[src/rtl/suprloco_loader_pkg.sv]
// Shared types and default ROM map for the SuprLoco ROM loader.
package suprloco_loader_pkg;

    // ROM regions of the board's write port, in address order
    typedef enum logic [2:0] {
        REG_MAIN = 3'd0,
        REG_SND  = 3'd1,
        REG_TILE = 3'd2,
        REG_SPR  = 3'd3,
        REG_PROM = 3'd4
    } region_e;

    // Loader control states
    typedef enum logic [1:0] {
        ST_IDLE,
        ST_REQ,
        ST_HOLD
    } state_e;

    // Exclusive end address of each region in the download image
    localparam logic [23:0] DEF_MAIN_END = 24'h00C000;
    localparam logic [23:0] DEF_SND_END  = 24'h00E000;
    localparam logic [23:0] DEF_TILE_END = 24'h014000;
    localparam logic [23:0] DEF_SPR_END  = 24'h01C000;
    localparam logic [23:0] DEF_PROM_END = 24'h01C200;

endpackage

[src/rtl/suprloco_rom_region_decode.sv]
// Maps a download byte address onto a ROM region and the offset inside it.
module suprloco_rom_region_decode
    import suprloco_loader_pkg::*;
#(
    parameter logic [23:0] MAIN_END = DEF_MAIN_END,
    parameter logic [23:0] SND_END  = DEF_SND_END,
    parameter logic [23:0] TILE_END = DEF_TILE_END,
    parameter logic [23:0] SPR_END  = DEF_SPR_END,
    parameter logic [23:0] PROM_END = DEF_PROM_END
) (
    input  logic [26:0] addr,
    output logic        valid,
    output region_e     sel,
    output logic [16:0] offset
);

    logic [23:0] base;

    // Region lookup: anything with the top address bits set or past the PROM is off the map
    always_comb begin
        valid  = 1'b1;
        sel    = REG_MAIN;
        base   = 24'd0;
        offset = 17'd0;
        if (addr[26:24] != 3'd0) begin
            valid = 1'b0;
        end else if (addr[23:0] < MAIN_END) begin
            sel  = REG_MAIN;
            base = 24'd0;
        end else if (addr[23:0] < SND_END) begin
            sel  = REG_SND;
            base = MAIN_END;
        end else if (addr[23:0] < TILE_END) begin
            sel  = REG_TILE;
            base = SND_END;
        end else if (addr[23:0] < SPR_END) begin
            sel  = REG_SPR;
            base = TILE_END;
        end else if (addr[23:0] < PROM_END) begin
            sel  = REG_PROM;
            base = SPR_END;
        end else begin
            valid = 1'b0;
        end
        if (valid) begin
            offset = 17'(addr[23:0] - base);
        end
    end

endmodule

[src/rtl/suprloco_rom_loader.sv]
// Bridges the HPS ioctl download stream to the SuprLoco board ROM write port,
// captures DIP switches and sequences the board reset around a ROM download.
module suprloco_rom_loader
    import suprloco_loader_pkg::*;
#(
    parameter logic [23:0] MAIN_END  = DEF_MAIN_END,
    parameter logic [23:0] SND_END   = DEF_SND_END,
    parameter logic [23:0] TILE_END  = DEF_TILE_END,
    parameter logic [23:0] SPR_END   = DEF_SPR_END,
    parameter logic [23:0] PROM_END  = DEF_PROM_END,
    parameter int          RST_HOLD  = 16,
    parameter logic [7:0]  ROM_INDEX = 8'd0,
    parameter logic [7:0]  DIP_INDEX = 8'd254
) (
    input  logic        i_EMU_MCLK,
    input  logic        i_EMU_INITRST,
    input  logic [15:0] ioctl_index,
    input  logic        ioctl_download,
    input  logic [26:0] ioctl_addr,
    input  logic [7:0]  ioctl_data,
    input  logic        ioctl_wr,
    output logic        ioctl_wait,
    output logic        o_ROM_REQ,
    output logic [2:0]  o_ROM_SEL,
    output logic [16:0] o_ROM_ADDR,
    output logic [7:0]  o_ROM_DATA,
    input  logic        i_ROM_ACK,
    output logic [23:0] o_DIPSW,
    output logic        o_CORE_RST,
    output logic        o_LOAD_DONE,
    output logic        o_LOAD_ERR
);

    localparam int                HOLD_W    = $clog2(RST_HOLD + 1);
    localparam logic [HOLD_W-1:0] HOLD_LAST = HOLD_W'(RST_HOLD - 1);

    state_e            state;
    logic              rom_dl_q;
    logic              hold_pend;
    logic [23:0]       byte_cnt;
    logic [HOLD_W-1:0] hold_cnt;

    logic              dec_valid;
    region_e           dec_sel;
    logic [16:0]       dec_offset;

    logic              is_rom;
    logic              is_dip;
    logic              rom_wr;
    logic              dip_wr;
    logic              rom_dl;
    logic              rom_rise;
    logic              rom_fall;
    logic              accept;
    logic              busy_next;
    logic              unused_index_hi;

    assign is_rom          = (ioctl_index[7:0] == ROM_INDEX);
    assign is_dip          = (ioctl_index[7:0] == DIP_INDEX);
    assign rom_wr          = ioctl_wr && is_rom;
    assign dip_wr          = ioctl_wr && is_dip;
    assign rom_dl          = ioctl_download && is_rom;
    assign rom_rise        = rom_dl && !rom_dl_q;
    assign rom_fall        = !rom_dl && rom_dl_q;
    assign accept          = (state == ST_IDLE) && rom_wr && dec_valid;
    // A request will still be outstanding after this edge, so HOLD must wait for it
    assign busy_next       = ((state == ST_REQ) && !i_ROM_ACK) || accept;
    assign unused_index_hi = ^ioctl_index[15:8];

    suprloco_rom_region_decode #(
        .MAIN_END (MAIN_END),
        .SND_END  (SND_END),
        .TILE_END (TILE_END),
        .SPR_END  (SPR_END),
        .PROM_END (PROM_END)
    ) u_decode (
        .addr   (ioctl_addr),
        .valid  (dec_valid),
        .sel    (dec_sel),
        .offset (dec_offset)
    );

    // Loader FSM: byte handshake, DIP capture, download bookkeeping and reset sequencing
    always_ff @(posedge i_EMU_MCLK) begin
        if (i_EMU_INITRST) begin
            state       <= ST_IDLE;
            rom_dl_q    <= 1'b0;
            hold_pend   <= 1'b0;
            byte_cnt    <= 24'd0;
            hold_cnt    <= '0;
            ioctl_wait  <= 1'b0;
            o_ROM_REQ   <= 1'b0;
            o_ROM_SEL   <= 3'd0;
            o_ROM_ADDR  <= 17'd0;
            o_ROM_DATA  <= 8'd0;
            o_DIPSW     <= 24'hFFFFFF;
            o_CORE_RST  <= 1'b1;
            o_LOAD_DONE <= 1'b0;
            o_LOAD_ERR  <= 1'b0;
        end else begin
            rom_dl_q <= rom_dl;

            if (dip_wr) begin
                if (ioctl_addr == 27'd0) begin
                    o_DIPSW[7:0] <= ioctl_data;
                end else if (ioctl_addr == 27'd1) begin
                    o_DIPSW[15:8] <= ioctl_data;
                end else if (ioctl_addr == 27'd2) begin
                    o_DIPSW[23:16] <= ioctl_data;
                end
            end

            case (state)
                ST_IDLE: begin
                    if (rom_wr) begin
                        if (dec_valid) begin
                            o_ROM_SEL  <= dec_sel;
                            o_ROM_ADDR <= dec_offset;
                            o_ROM_DATA <= ioctl_data;
                            o_ROM_REQ  <= 1'b1;
                            ioctl_wait <= 1'b1;
                            byte_cnt   <= byte_cnt + 24'd1;
                            state      <= ST_REQ;
                        end else begin
                            o_LOAD_ERR <= 1'b1;
                        end
                    end
                end
                ST_REQ: begin
                    // The HPS ignored ioctl_wait: the byte is lost
                    if (rom_wr) begin
                        o_LOAD_ERR <= 1'b1;
                    end
                    if (i_ROM_ACK) begin
                        o_ROM_REQ  <= 1'b0;
                        ioctl_wait <= 1'b0;
                        if (hold_pend) begin
                            hold_pend <= 1'b0;
                            hold_cnt  <= '0;
                            state     <= ST_HOLD;
                        end else begin
                            state <= ST_IDLE;
                        end
                    end
                end
                ST_HOLD: begin
                    if (rom_wr) begin
                        o_LOAD_ERR <= 1'b1;
                    end
                    if (hold_cnt == HOLD_LAST) begin
                        o_CORE_RST <= 1'b0;
                        state      <= ST_IDLE;
                    end else begin
                        hold_cnt <= hold_cnt + 1'b1;
                    end
                end
                default: state <= ST_IDLE;
            endcase

            if (rom_fall) begin
                if ((byte_cnt == PROM_END) && !o_LOAD_ERR) begin
                    o_LOAD_DONE <= 1'b1;
                end else begin
                    o_LOAD_ERR <= 1'b1;
                end
                if (busy_next) begin
                    hold_pend <= 1'b1;
                end else begin
                    hold_cnt <= '0;
                    state    <= ST_HOLD;
                end
            end

            if (rom_rise) begin
                o_LOAD_DONE <= 1'b0;
                o_LOAD_ERR  <= 1'b0;
                byte_cnt    <= 24'd0;
                hold_pend   <= 1'b0;
                if (state == ST_HOLD) begin
                    state <= ST_IDLE;
                end
            end

            if (rom_dl) begin
                o_CORE_RST <= 1'b1;
            end
        end
    end

endmodule
[config.mk]
export PLATFORM = asap7
export DESIGN_NAME = suprloco_rom_loader
export DESIGN_NICKNAME = d
export VERILOG_FILES = /design/src/rtl/suprloco_loader_pkg.sv /design/src/rtl/suprloco_rom_region_decode.sv /design/src/rtl/suprloco_rom_loader.sv
export SDC_FILE = /design/constraint.sdc
export NUM_CORES = 1
export LEC_CHECK = 0
export BUFFER_PORTS_ARGS = -buffer_cell BUFx2_ASAP7_75t_R
export CAP_MARGIN = 20
export CORE_UTILIZATION = 55
export CORNER = TC
export CTS_BUF_LIST = BUFx16f_ASAP7_75t_R
export DETAILED_ROUTE_END_ITERATION = 8
export MAX_ROUTING_LAYER = M5
export PLACE_DENSITY = 0.82
export SLEW_MARGIN = 25
export SYNTH_ARGS = -nofsm -noshare
export SYNTH_HDL_FRONTEND = slang
export SYNTH_HIERARCHICAL = 1
export SYNTH_MINIMUM_KEEP_SIZE = 0
export SYNTH_SLANG_ARGS = --single-unit
[constraint.sdc]
# times in ps, capacitances in fF
create_clock -name i_EMU_MCLK -period 470 [get_ports i_EMU_MCLK]
set_input_delay 94 -clock i_EMU_MCLK [delete_from_list [all_inputs] [get_ports i_EMU_MCLK]]
set_output_delay 94 -clock i_EMU_MCLK [all_outputs]
set_load 1 [all_outputs]
# [Yosys cells after proc, flatten, opt, wreduce, memory -nomap -nowiden]
# Cells that the tools add are included.
[word_totals] mem_count=0 output_inout_bits=57 word_cells=112 reg_bits=89 romBits=0 mem_bits_rw=0 input_bits=56 latch_bits=0
[op_classes] mux=48 div=0 bitwise=2 shifts=0 mul=0 n_reduce_logical=29 addsub=3 order_cmp=5 eq_ne=10
[op_table] cell="two-way mux 17 bit" count=6
[op_table] cell="< comparator 24 x 17 -> 1 bit (second input constant)" count=3
[op_table] cell="< comparator 24 x 16 -> 1 bit (second input constant)" count=2
[op_table] cell="== test 27 x 1 -> 1 bit (second input constant)" count=1
[op_table] cell="== test 27 x 2 -> 1 bit (second input constant)" count=1
[op_table] cell="logical NOT 27 bit" count=1
[op_table] cell="two-way mux 5 bit" count=5
[op_table] cell="adder 24 x 1 -> 24 bit (second input constant)" count=1
[op_table] cell="== test 24 x 17 -> 1 bit (second input constant)" count=1
[op_table] cell="two-way mux 1 bit" count=18
[op_table] cell="two-way mux 2 bit" count=9
[op_table] cell="two-way mux 3 bit" count=6
[op_table] cell="subtractor 17 bit" count=1
[op_table] cell="case mux 5 bit (2 select lines)" count=1
[op_table] cell="logical AND 1 bit" count=9
[op_table] cell="== test 8 bit (second input constant)" count=1
[op_table] cell="logical NOT 8 bit" count=1
[op_table] cell="AND reduction 4 bit" count=2
[op_table] cell="inequality test 2 bit (second input constant)" count=3
[op_table] cell="case mux 2 bit (3 select lines)" count=1
[op_table] cell="AND reduction 2 bit" count=3
[op_table] cell="AND reduction 3 bit" count=2
[op_table] cell="OR reduction 2 bit" count=3
[op_table] cell="adder 5 x 1 -> 5 bit (second input constant)" count=1
[op_table] cell="other kinds (10)" count=15

# [Logic depth before layout (Yosys ltp)]
# Gate-level depths: netlist of run 1.
[depth] ltp_word=14 ltp_mapped=10 depth_no_buf=8

# [Hierarchy]
# Netlist of run 1, hierarchy kept.
[by_module_without_submodules] module="suprloco_rom_loader" cells_per_inst=478 area_each_um2=59.953 n_inst=1
[by_module_without_submodules] module="suprloco_rom_region_decode" cells_per_inst=54 area_each_um2=5.322 n_inst=1

# [Least setup slack after synthesis of run 1]
# No wires, ideal clock.
[synth_path] path_kind="input -> register" startpoint="input port ioctl_addr[21]" endpoint="register byte_cnt[8]" t_arrival_ps=387.9 path_slack_ps=61.9 cell_stages=9 path_buffers=1 cell_sequence="OR4x2 -> NOR3x2 -> AND2x4 -> NAND3x1 -> OR4x2 -> BUFx6f -> OR5x1 -> NAND2x1 -> AND3x2"
[synth_between] elab_chain_len=8 word_cells_on_any_way=12
[synth_rtl] item="start: declaration" line="suprloco_rom_loader.sv:19" source="input logic [26:0] ioctl_addr,"
[synth_rtl] item="< comparator 24 x 17 -> 1 bit" line="suprloco_rom_region_decode.sv:39" source="end else if (addr[23:0] < PROM_END) begin"
[synth_rtl] item="two-way mux 1 bit" line="suprloco_rom_region_decode.sv:39"
[synth_rtl] item="two-way mux 1 bit" line="suprloco_rom_region_decode.sv:36" source="end else if (addr[23:0] < SPR_END) begin"
[synth_rtl] item="two-way mux 1 bit" line="suprloco_rom_region_decode.sv:33" source="end else if (addr[23:0] < TILE_END) begin"
[synth_rtl] item="two-way mux 1 bit" line="suprloco_rom_region_decode.sv:30" source="end else if (addr[23:0] < SND_END) begin"
[synth_rtl] item="two-way mux 1 bit (*)" line="suprloco_rom_region_decode.sv:27" source="end else if (addr[23:0] < MAIN_END) begin"
[synth_rtl] item="two-way mux 1 bit (*)" line="suprloco_rom_region_decode.sv:25" source="if (addr[26:24] != 3'd0) begin"
[synth_rtl] item="via dec_valid" line="suprloco_rom_loader.sv:43" source="logic dec_valid;"
[synth_rtl] item="AND reduction 3 bit (no line) (*)"
[synth_rtl] item="end signal: assignment" line="suprloco_rom_loader.sv:122" source="byte_cnt <= byte_cnt + 24'd1;"
[synth_rtl] item="end: declaration" line="suprloco_rom_loader.sv:40" source="logic [23:0] byte_cnt;"
# Mark *: on every way through the listed nets, which the timed path passes. The rest lies on a longest branch.
# A chain may end at the register's enable or synchronous reset.

# [Worst setup path in the final report of run 1]
[layout_path] startpoint="input port ioctl_addr[13]" endpoint="register o_ROM_ADDR[12]"
[layout_between] elab_chain_len=8 word_cells_on_any_way=18
[layout_rtl] item="< comparator 24 x 17 -> 1 bit" line="suprloco_rom_region_decode.sv:39"
[layout_rtl] item="two-way mux 1 bit" line="suprloco_rom_region_decode.sv:39"
[layout_rtl] item="two-way mux 1 bit" line="suprloco_rom_region_decode.sv:36"
[layout_rtl] item="two-way mux 1 bit" line="suprloco_rom_region_decode.sv:33"
[layout_rtl] item="two-way mux 1 bit" line="suprloco_rom_region_decode.sv:30"
[layout_rtl] item="two-way mux 1 bit (*)" line="suprloco_rom_region_decode.sv:27"
[layout_rtl] item="two-way mux 1 bit (*)" line="suprloco_rom_region_decode.sv:25"
[layout_rtl] item="via dec_valid" line="suprloco_rom_loader.sv:43"
[layout_rtl] item="AND reduction 3 bit (no line) (*)"
[layout_rtl] item="end signal: assignment" line="suprloco_rom_loader.sv:118" source="o_ROM_ADDR <= dec_offset;"
[layout_rtl] item="end: declaration" line="suprloco_rom_loader.sv:25" source="output logic [16:0] o_ROM_ADDR,"
# Marks and branches as above.

==> impl_metrics.json, run 1 <==
{
  "post_synth_num_cell_types": 34,
  "cts_tree": "done",
  "area_growth_pct": 17.9,
  "min_period_ps": 404,
  "die_x_um": 12.9,
  "drtIter0Drc": 105,
  "wl_per_cell_um": 1.78,
  "worstSkewPairLatency_ps": 48,
  "final_nets": 680,
  "synth_seq_cells": 89,
  "arrival_ps": 436,
  "fill_cells": 614,
  "final_common_cell": "BUFx2",
  "internal-power_mw": 0.373,
  "multi_input_area_sq_um": 33.6,
  "clock-sinks": 89,
  "register_area_sq_um": 26.0,
  "start_util": 0.557,
  "r2r_setup_slack_ps": 146,
  "post_cts_resized": 0,
  "ys_async_sr_fraction": 0,
  "hp-start": "byte_cnt[15]",
  "gr-total-overflow": 0,
  "root_buffer": "BUFx16f",
  "grt_usage": 0.124,
  "slowest_delay_ps": 74,
  "coreArea_sq_um": 117,
  "final.period_utilization": 0.860,
  "rsz0062_at_grt": "false",
  "critical_path.endpoint": "o_ROM_ADDR[12]",
  "switchingPower_mw": 0.109,
  "grt_pass1_wl_um": 2090,
  "m3_length_um": 610,
  "ir_worst_vdd_mv": 5.03,
  "syn_area_per_cell_sq_um": 0.123,
  "hold_viol": 0,
  "critPathCaptureType": "flop",
  "io_pins": 113,
  "numCtsBuffers": 9,
  "cp_top_family": "simple AND/OR/NAND/NOR gates",
  "path_class": "primary input to flop",
  "seqPwrFrac": 0.470,
  "crit_path_max_fanout": 39,
  "swShare": 0.226,
  "worst_pin_slew_ps": 149,
  "first_pass_iters": 4,
  "die_y_um": 12.9,
  "hold_depth": 1,
  "clkTransAtPathRegs_ps": 12,
  "cts_setup_buffers": 0,
  "yosys_warnings": 33,
  "drc": 0,
  "io_buffers": 104,
  "grt_start_max_net_pins": 40,
  "postSynthCellCount": 532,
  "worstSetupStartpointType": "primary input",
  "routed_wl_um": 1260,
  "cts_htree_levels": 3,
  "crit_slowest_cell": "OR4x2",
  "design.die.area_sq_um": 166,
  "relSlewSlack": 0.535,
  "drt-m2-wl_um": 448,
  "clkPwrFrac": 0.485,
  "crit_start": "ioctl_addr[13]",
  "drv_slew": 0,
  "r2r_cells": 5,
  "timing.rr.end": "o_ROM_ADDR[12]",
  "num_vias": 4863,
  "hpwl_um": 943,
  "final.setup_skew_ps": 3.76,
  "synth_area_sq_um": 65.3,
  "path_buf_inv": 2,
  "drv_cap": 0,
  "layout-drive-gt1-share": 0.385,
  "drtAntennaViolNets": 0,
  "final_cell_mix": "BUFx2 (104), DFFHQNx1 (89), INVx1 (76), NAND2x1 (70), OR2x2 (34)",
  "ys_seq_area_frac": 0.398,
  "cts_hold_buf": 0,
  "powerDensity_nw_per_um2": 6260,
  "path_cells": "BUFx2 > OR5x1 > NAND2x2 > AND2x4 > NAND3x1 > OR4x2 > BUFx3 > NAND2x1 > OA211x2",
  "first_global_vias": 4728,
  "place_congestion": 0.615,
  "required_ps": 502,
  "rows": 40,
  "outcome": "finished, final reports clean",
  "vias_per_cell": 6.87,
  "diodes": 0,
  "power.leakage_nw": 77.3,
  "p_comb_frac": 0.046,
  "fmax_mhz": 2470,
  "wl_m4_um": 109,
  "hold_path.class": "flop to flop",
  "finalPower_mw": 0.482,
  "rr_startpoint": "state[0]",
  "tns_ps": 0,
  "path_depth": 9,
  "setup_viol": 0,
  "synthFlopType": "DFFHQNx1",
  "syn-num-nets": 588,
  "cts_buffer_depth": 2
}
power groups by stage:
stage,clock network [mW],registers (mW),logic (mW)
finish,0.234,0.226,0.0220
floorplan,0,0.232,0.0110
detailed placement,0,0.232,0.0218
global route,0.244,0.226,0.0230
global placement,0,0.232,0.0214
CTS,0.236,0.226,0.0219
layer usage:
layer  global-route usage  share of wire
M7                      -              0
M5                 0.0482          0.075
M4                 0.0291          0.086
M6                      -              0
M2                  0.193           0.35
M3                  0.195           0.48
registers in the layout (all words and copies together), names as in the netlist:
name	cells
hold_pend	1
o_LOAD_ERR	1
o_LOAD_DONE	1
state	2
o_ROM_DATA	8
o_CORE_RST	1
o_ROM_REQ	1
hold_cnt	5
o_DIPSW	24
o_ROM_SEL	3
byte_cnt	24
o_ROM_ADDR	17
rom_dl_q	1
cell type report:
class	instances	area share
Tap cell	80	0.0303
Sequential cell	89	0.337
Tie cell	1	0.000568
Clock inverter	6	0.00985
Timing Repair Buffer	109	0.104
Clock buffer	9	0.0375
Inverter	76	0.0432
Multi-Input combinational cell	338	0.437
cells in the mapped netlist (all sizes together), types with 5 or more instances:
cell | number | area (sq um)
NOR2 | 7 | 0.612
INV | 76 | 3.32
OR3 | 22 | 1.92
OR2 | 34 | 2.97
AND4 | 6 | 0.612
AO21 | 28 | 2.45
AND2 | 16 | 1.46
AOI21 | 5 | 0.583
NAND2 | 71 | 6.27
AND3 | 40 | 3.66
OAI21 | 8 | 0.933
OA211 | 32 | 3.73
XOR2 | 7 | 1.12
OA21 | 8 | 0.816
DFFHQN | 89 | 26.0
OR4 | 29 | 3.05
OR5 | 13 | 1.53
BUF | 28 | 2.32
kinds of logic after synthesis:
kind of cell              share of synthesized area
buffers and inverters                        0.0864
and+or+nand+nor                               0.358
AOI/OAI and AO/OA                             0.140
xor gates and xnor gates                     0.0172
other                                      0.000670
DFF                                           0.398
how the worst min path moves through the flow:
stage / endpoint
after floorplan: byte_cnt[15]
after global placement: hold_cnt[4]
after detailed placement: byte_cnt[15]
after CTS: byte_cnt[15]
after global routing: hold_cnt[4]
final: byte_cnt[15]
per-stage QoR:
| step | instances | utilization | instance area, sq um | setup WS [ps] | hold slack (ps) |
|---|---|---|---|---|---|
| finish | 708 | 0.656 | 77.0 | 65.7 | 64.2 |
| detailed placement | 693 | 0.625 | 73.3 | 18.0 | 64.0 |
| global route | 708 | 0.656 | 77.0 | 59.6 | 67.7 |
| floorplan | 532 | - | 65.3 | 61.9 | 60.0 |
| global placement | 693 | 0.625 | 73.3 | 19.7 | 62.5 |
| CTS | 708 | 0.656 | 77.0 | 71.0 | 64.0 |
Note: power is estimated with default switching activity, not from simulation.
==> run 2, diff against run 1 <==
Settings changed: CORE_UTILIZATION 55 to 30, PLACE_DENSITY 0.82 to not set, RECOVER_POWER set to 50.
==> impl_metrics.json, run 2 (synthesis results as in run 1) <==
{
  "final_cell_mix": "BUFx2 (106), DFFHQNx1 (89), INVx1 (76), NAND2x1 (70), OR2x2 (34)",
  "root_buffer": "BUFx16f",
  "hold_path.class": "flop to flop",
  "powerDensity_nw_per_um2": 6280,
  "io_pins": 113,
  "area_growth_pct": 19.3,
  "grt_usage": 0.0792,
  "final_core_util": 0.364,
  "clock-sinks": 89,
  "crit_path_max_fanout": 40,
  "gr-total-overflow": 0,
  "arrival_ps": 453,
  "cts_hold_buf": 0,
  "first_pass_iters": 4,
  "fmax_mhz": 2380,
  "fin_cells": 738,
  "layout-drive-gt1-share": 0.386,
  "register_area_sq_um": 26.0,
  "final.period_utilization": 0.896,
  "post_cts_resized": 0,
  "cts_tree": "done",
  "cp_top_family": "simple AND/OR/NAND/NOR gates",
  "drtAntennaViolNets": 0,
  "worst_pin_slew_ps": 150,
  "final_common_cell": "BUFx2",
  "dp_cells": 722,
  "slowest_delay_ps": 81,
  "diodes": 0,
  "worstSetupStartpointType": "primary input",
  "grt_pass1_wl_um": 2250,
  "fill_cells": 1030,
  "path_buf_inv": 2,
  "relSlewSlack": 0.530,
  "coreArea_sq_um": 214,
  "rows": 54,
  "cts_htree_levels": 3,
  "wl_per_cell_um": 1.91,
  "hpwl_um": 1060,
  "start_util": 0.305,
  "outcome": "finished, final reports clean",
  "place_congestion": 0.567,
  "rsz0062_at_grt": "false",
  "cts_buffer_depth": 2,
  "final_nets": 681,
  "power.leakage_nw": 77.3,
  "worstSkewPairLatency_ps": 49,
  "routed_wl_um": 1410,
  "cts_setup_buffers": 0,
  "setup_viol": 0,
  "die_y_um": 16.8,
  "reg_top3": "byte_cnt (24), o_DIPSW (24), o_ROM_ADDR (17)",
  "drv_cap": 0,
  "num_vias": 4799,
  "required_ps": 502,
  "die_x_um": 16.8,
  "first_global_vias": 4701,
  "min_period_ps": 421,
  "design.die.area_sq_um": 281,
  "io_buffers": 104,
  "numCtsBuffers": 9,
  "hold_viol": 0,
  "critPathCaptureType": "flop",
  "drtIter0Drc": 145,
  "clkTransAtPathRegs_ps": 12,
  "drv_slew": 0,
  "crit_slowest_cell": "OR4x1",
  "multi_input_area_sq_um": 33.6,
  "grt_start_max_net_pins": 41,
  "drc": 0,
  "ir_worst_vdd_mv": 2.98,
  "tns_ps": 0,
  "vias_per_cell": 6.50,
  "final.setup_skew_ps": 4.91,
  "path_cells": "BUFx2 > OR5x1 > NAND2x2 > AND2x2 > NAND3x1 > OR4x1 > BUFx3 > NAND2x1 > OA211x2",
  "path_class": "primary input to flop",
  "r2r_setup_slack_ps": 125
}
## run 2: changes by cell type in the layout (fill, tap and decap cells not counted), sizes merged
cell / previous run / this run
INV: 81 / 82
BUF: 118 / 119
## run 2: through the flow
stage | setup slack [ps] | total power [mW] | hold slack, ps | instance area (sq um)
3_5_place_dp | 20.7 | 0.254 | 64.2 | 74.2
6_report | 49.1 | 0.489 | 64.7 | 77.9
2_1_floorplan | 61.9 | 0.243 | 60.0 | 65.3
4_1_cts | 73.0 | 0.492 | 64.6 | 78.0
5_1_grt | 37.3 | 0.500 | 68.4 | 77.9
3_3_place_gp | 22.5 | 0.254 | 62.8 | 74.2
## run 2: final timing paths
kind,start,endpoint,depth (start not counted)
worst min-delay path,hold_cnt[4],hold_cnt[4],2
worst min register to register,hold_cnt[4],hold_cnt[4],2
worst max-delay path,ioctl_addr[10],o_ROM_ADDR[14],9
worst max register to register,state[0],o_ROM_ADDR[14],5
## run 2: report_power, final
group / leakage (nW) / switching (mW) / internal, mW
clock: 5.39 / 0.101 / 0.140
sequential: 19.3 / 0.0000205 / 0.226
combinational: 52.6 / 0.0134 / 0.00876
## run 2: cell type report
cell class                      count  area share
Multi-Input combinational cell    338       0.431
Sequential cell                    89       0.333
Timing Repair Buffer              110       0.104
Inverter                           76      0.0427
Tap cell                          108      0.0404
Clock buffer                        9      0.0371
Clock inverter                      7      0.0112
Tie cell                            1    0.000562
## run 2: layer usage
metal,vias up,wire length [um],GRT usage
M6,0,0,-
M2,2509,551,0.127
M5,0,74,0.0243
M3,227,681,0.124
M4,77,100,0.0218
M7,-,0,-
M1,1986,-,-
## run 2: worst register-to-register path, delay by kind of cell (launching register included)
| kind | cells | stage delay (ps) |
|---|---|---|
| simple gates | 3 | 148 |
| flops | 1 | 80 |
| buf+inv | 1 | 71 |
| compound gates | 1 | 30 |
==> run 3, diff against run 2 <==
Clock period 470 ps to 450 ps, I/O delays scaled along.
==> impl_metrics.json, run 3 (synthesis results as in run 1) <==
{
  "root_buffer": "BUFx16f",
  "min_period_ps": 413,
  "cts_buffer_depth": 2,
  "grt_usage": 0.0788,
  "place_congestion": 0.577,
  "required_ps": 483,
  "drc": 0,
  "path_cells": "BUFx2 > OR5x1 > NAND2x2 > AND2x2 > NAND3x1 > OR4x1 > BUFx3 > NAND2x1 > OA211x2",
  "num_vias": 4858,
  "rsz0062_at_grt": "false",
  "hold_path.class": "flop to flop",
  "worst_pin_slew_ps": 149,
  "cts_tree": "done",
  "area_growth_pct": 20.0,
  "setup_viol": 0,
  "relSlewSlack": 0.536,
  "hold_viol": 0,
  "final_core_util": 0.366,
  "vias_per_cell": 6.56,
  "drtAntennaViolNets": 0,
  "diodes": 0,
  "hold_depth": 2,
  "clkTransAtPathRegs_ps": 12,
  "path_buf_inv": 2,
  "rr_startpoint": "state[0]",
  "final.period_utilization": 0.918,
  "post_cts_resized": 0,
  "coreArea_sq_um": 214,
  "grt_start_max_net_pins": 38,
  "routed_wl_um": 1390,
  "first_pass_iters": 4,
  "cp_top_family": "simple AND/OR/NAND/NOR gates",
  "multi_input_area_sq_um": 33.6,
  "cts_setup_buffers": 0,
  "io_buffers": 104,
  "crit_path_max_fanout": 37,
  "wl_per_cell_um": 1.88,
  "register_area_sq_um": 26.0,
  "cts_htree_levels": 3,
  "r2r_setup_slack_ps": 111,
  "critPathCaptureType": "flop",
  "drv_slew": 0,
  "fmax_mhz": 2420,
  "cts_hold_buf": 0,
  "hp-start": "hold_cnt[4]",
  "design.die.area_sq_um": 281,
  "rows": 54,
  "drv_cap": 0,
  "worstSetupStartpointType": "primary input",
  "arrival_ps": 446,
  "final_nets": 684,
  "hpwl_um": 1040,
  "final_common_cell": "BUFx2",
  "final.setup_skew_ps": 3.80,
  "grt_pass1_wl_um": 2220,
  "io_pins": 113,
  "r2r_cells": 5,
  "final_cell_mix": "BUFx2 (107), DFFHQNx1 (89), INVx1 (76), NAND2x1 (70), OR2x2 (34)",
  "layout-drive-gt1-share": 0.389,
  "slowest_delay_ps": 82,
  "tns_ps": 0,
  "hold_end": "hold_cnt[4]",
  "die_x_um": 16.8,
  "reg_top3": "byte_cnt (24), o_DIPSW (24), o_ROM_ADDR (17)",
  "crit_slowest_cell": "OR4x1",
  "crit_start": "ioctl_addr[10]",
  "timing.rr.end": "o_ROM_DATA[3]",
  "powerDensity_nw_per_um2": 6700,
  "die_y_um": 16.8,
  "worstSkewPairLatency_ps": 49,
  "power.leakage_nw": 78.1,
  "clock-sinks": 89,
  "outcome": "finished, final reports clean",
  "drtIter0Drc": 190,
  "start_util": 0.305,
  "fill_cells": 1050,
  "path_class": "primary input to flop",
  "ir_worst_vdd_mv": 2.86,
  "gr-total-overflow": 0,
  "numCtsBuffers": 9,
  "first_global_vias": 4727
}
==> run 3: cell type report <==
type,count,share of cell area
clock buffer,10,0.0409
clock inverter,6,0.0100
inverter,76,0.0424
multi-input combinational,338,0.428
sequential,89,0.331
tap,108,0.0402
tie,1,0.000558
timing repair buffer,113,0.106
==> run 3: worst min-delay path, stage by stage, from the launching register on <==
cell and delay [ps]:
DFFHQNx1 51, INVx1 11, AND3x1 15
==> run 3: per-stage QoR <==
stage | setup WS, ps | hold slack (ps) | area, sq um | std cells | total power, mW
global route | 26.4 | 65.7 | 78.4 | 741 | 0.538
detailed placement | 6.24 | 63.7 | 74.5 | 725 | 0.266
CTS | 60.1 | 64.2 | 78.5 | 741 | 0.529
floorplan | 45.9 | 60.0 | 65.3 | 532 | 0.254
global placement | 7.45 | 62.8 | 74.5 | 725 | 0.266
finish | 36.8 | 64.7 | 78.4 | 741 | 0.525
==> run 3: how the worst max path moves through the flow <==
stage / end / slack, ps / cells after the start
finish: o_ROM_DATA[3] / 37 / 9
global placement: o_ROM_ADDR[0] / 7 / 9
global route: o_ROM_DATA[3] / 26 / 9
detailed placement: o_ROM_DATA[5] / 6 / 9
CTS: o_ROM_DATA[5] / 60 / 9
floorplan: byte_cnt[8] / 46 / 9
==> run 3: power breakdown <==
part | total [mW] | switching [mW] | internal (mW)
logic | 0.0235 | 0.0141 | 0.00937
clock network | 0.266 | 0.106 | 0.160
registers | 0.236 | 0.0000216 | 0.236
==> run 3: layer usage <==
metal | vias up | part of all wire | wire length [um] | track usage
M3 | 231 | 0.48 | 669 | 0.122
M5 | 0 | 0.052 | 72 | 0.0241
M1 | 1993 | - | - | -
M2 | 2548 | 0.40 | 561 | 0.130
M4 | 86 | 0.065 | 90 | 0.0192
M7 | - | 0 | 0 | -
M6 | 0 | 0 | 0 | -
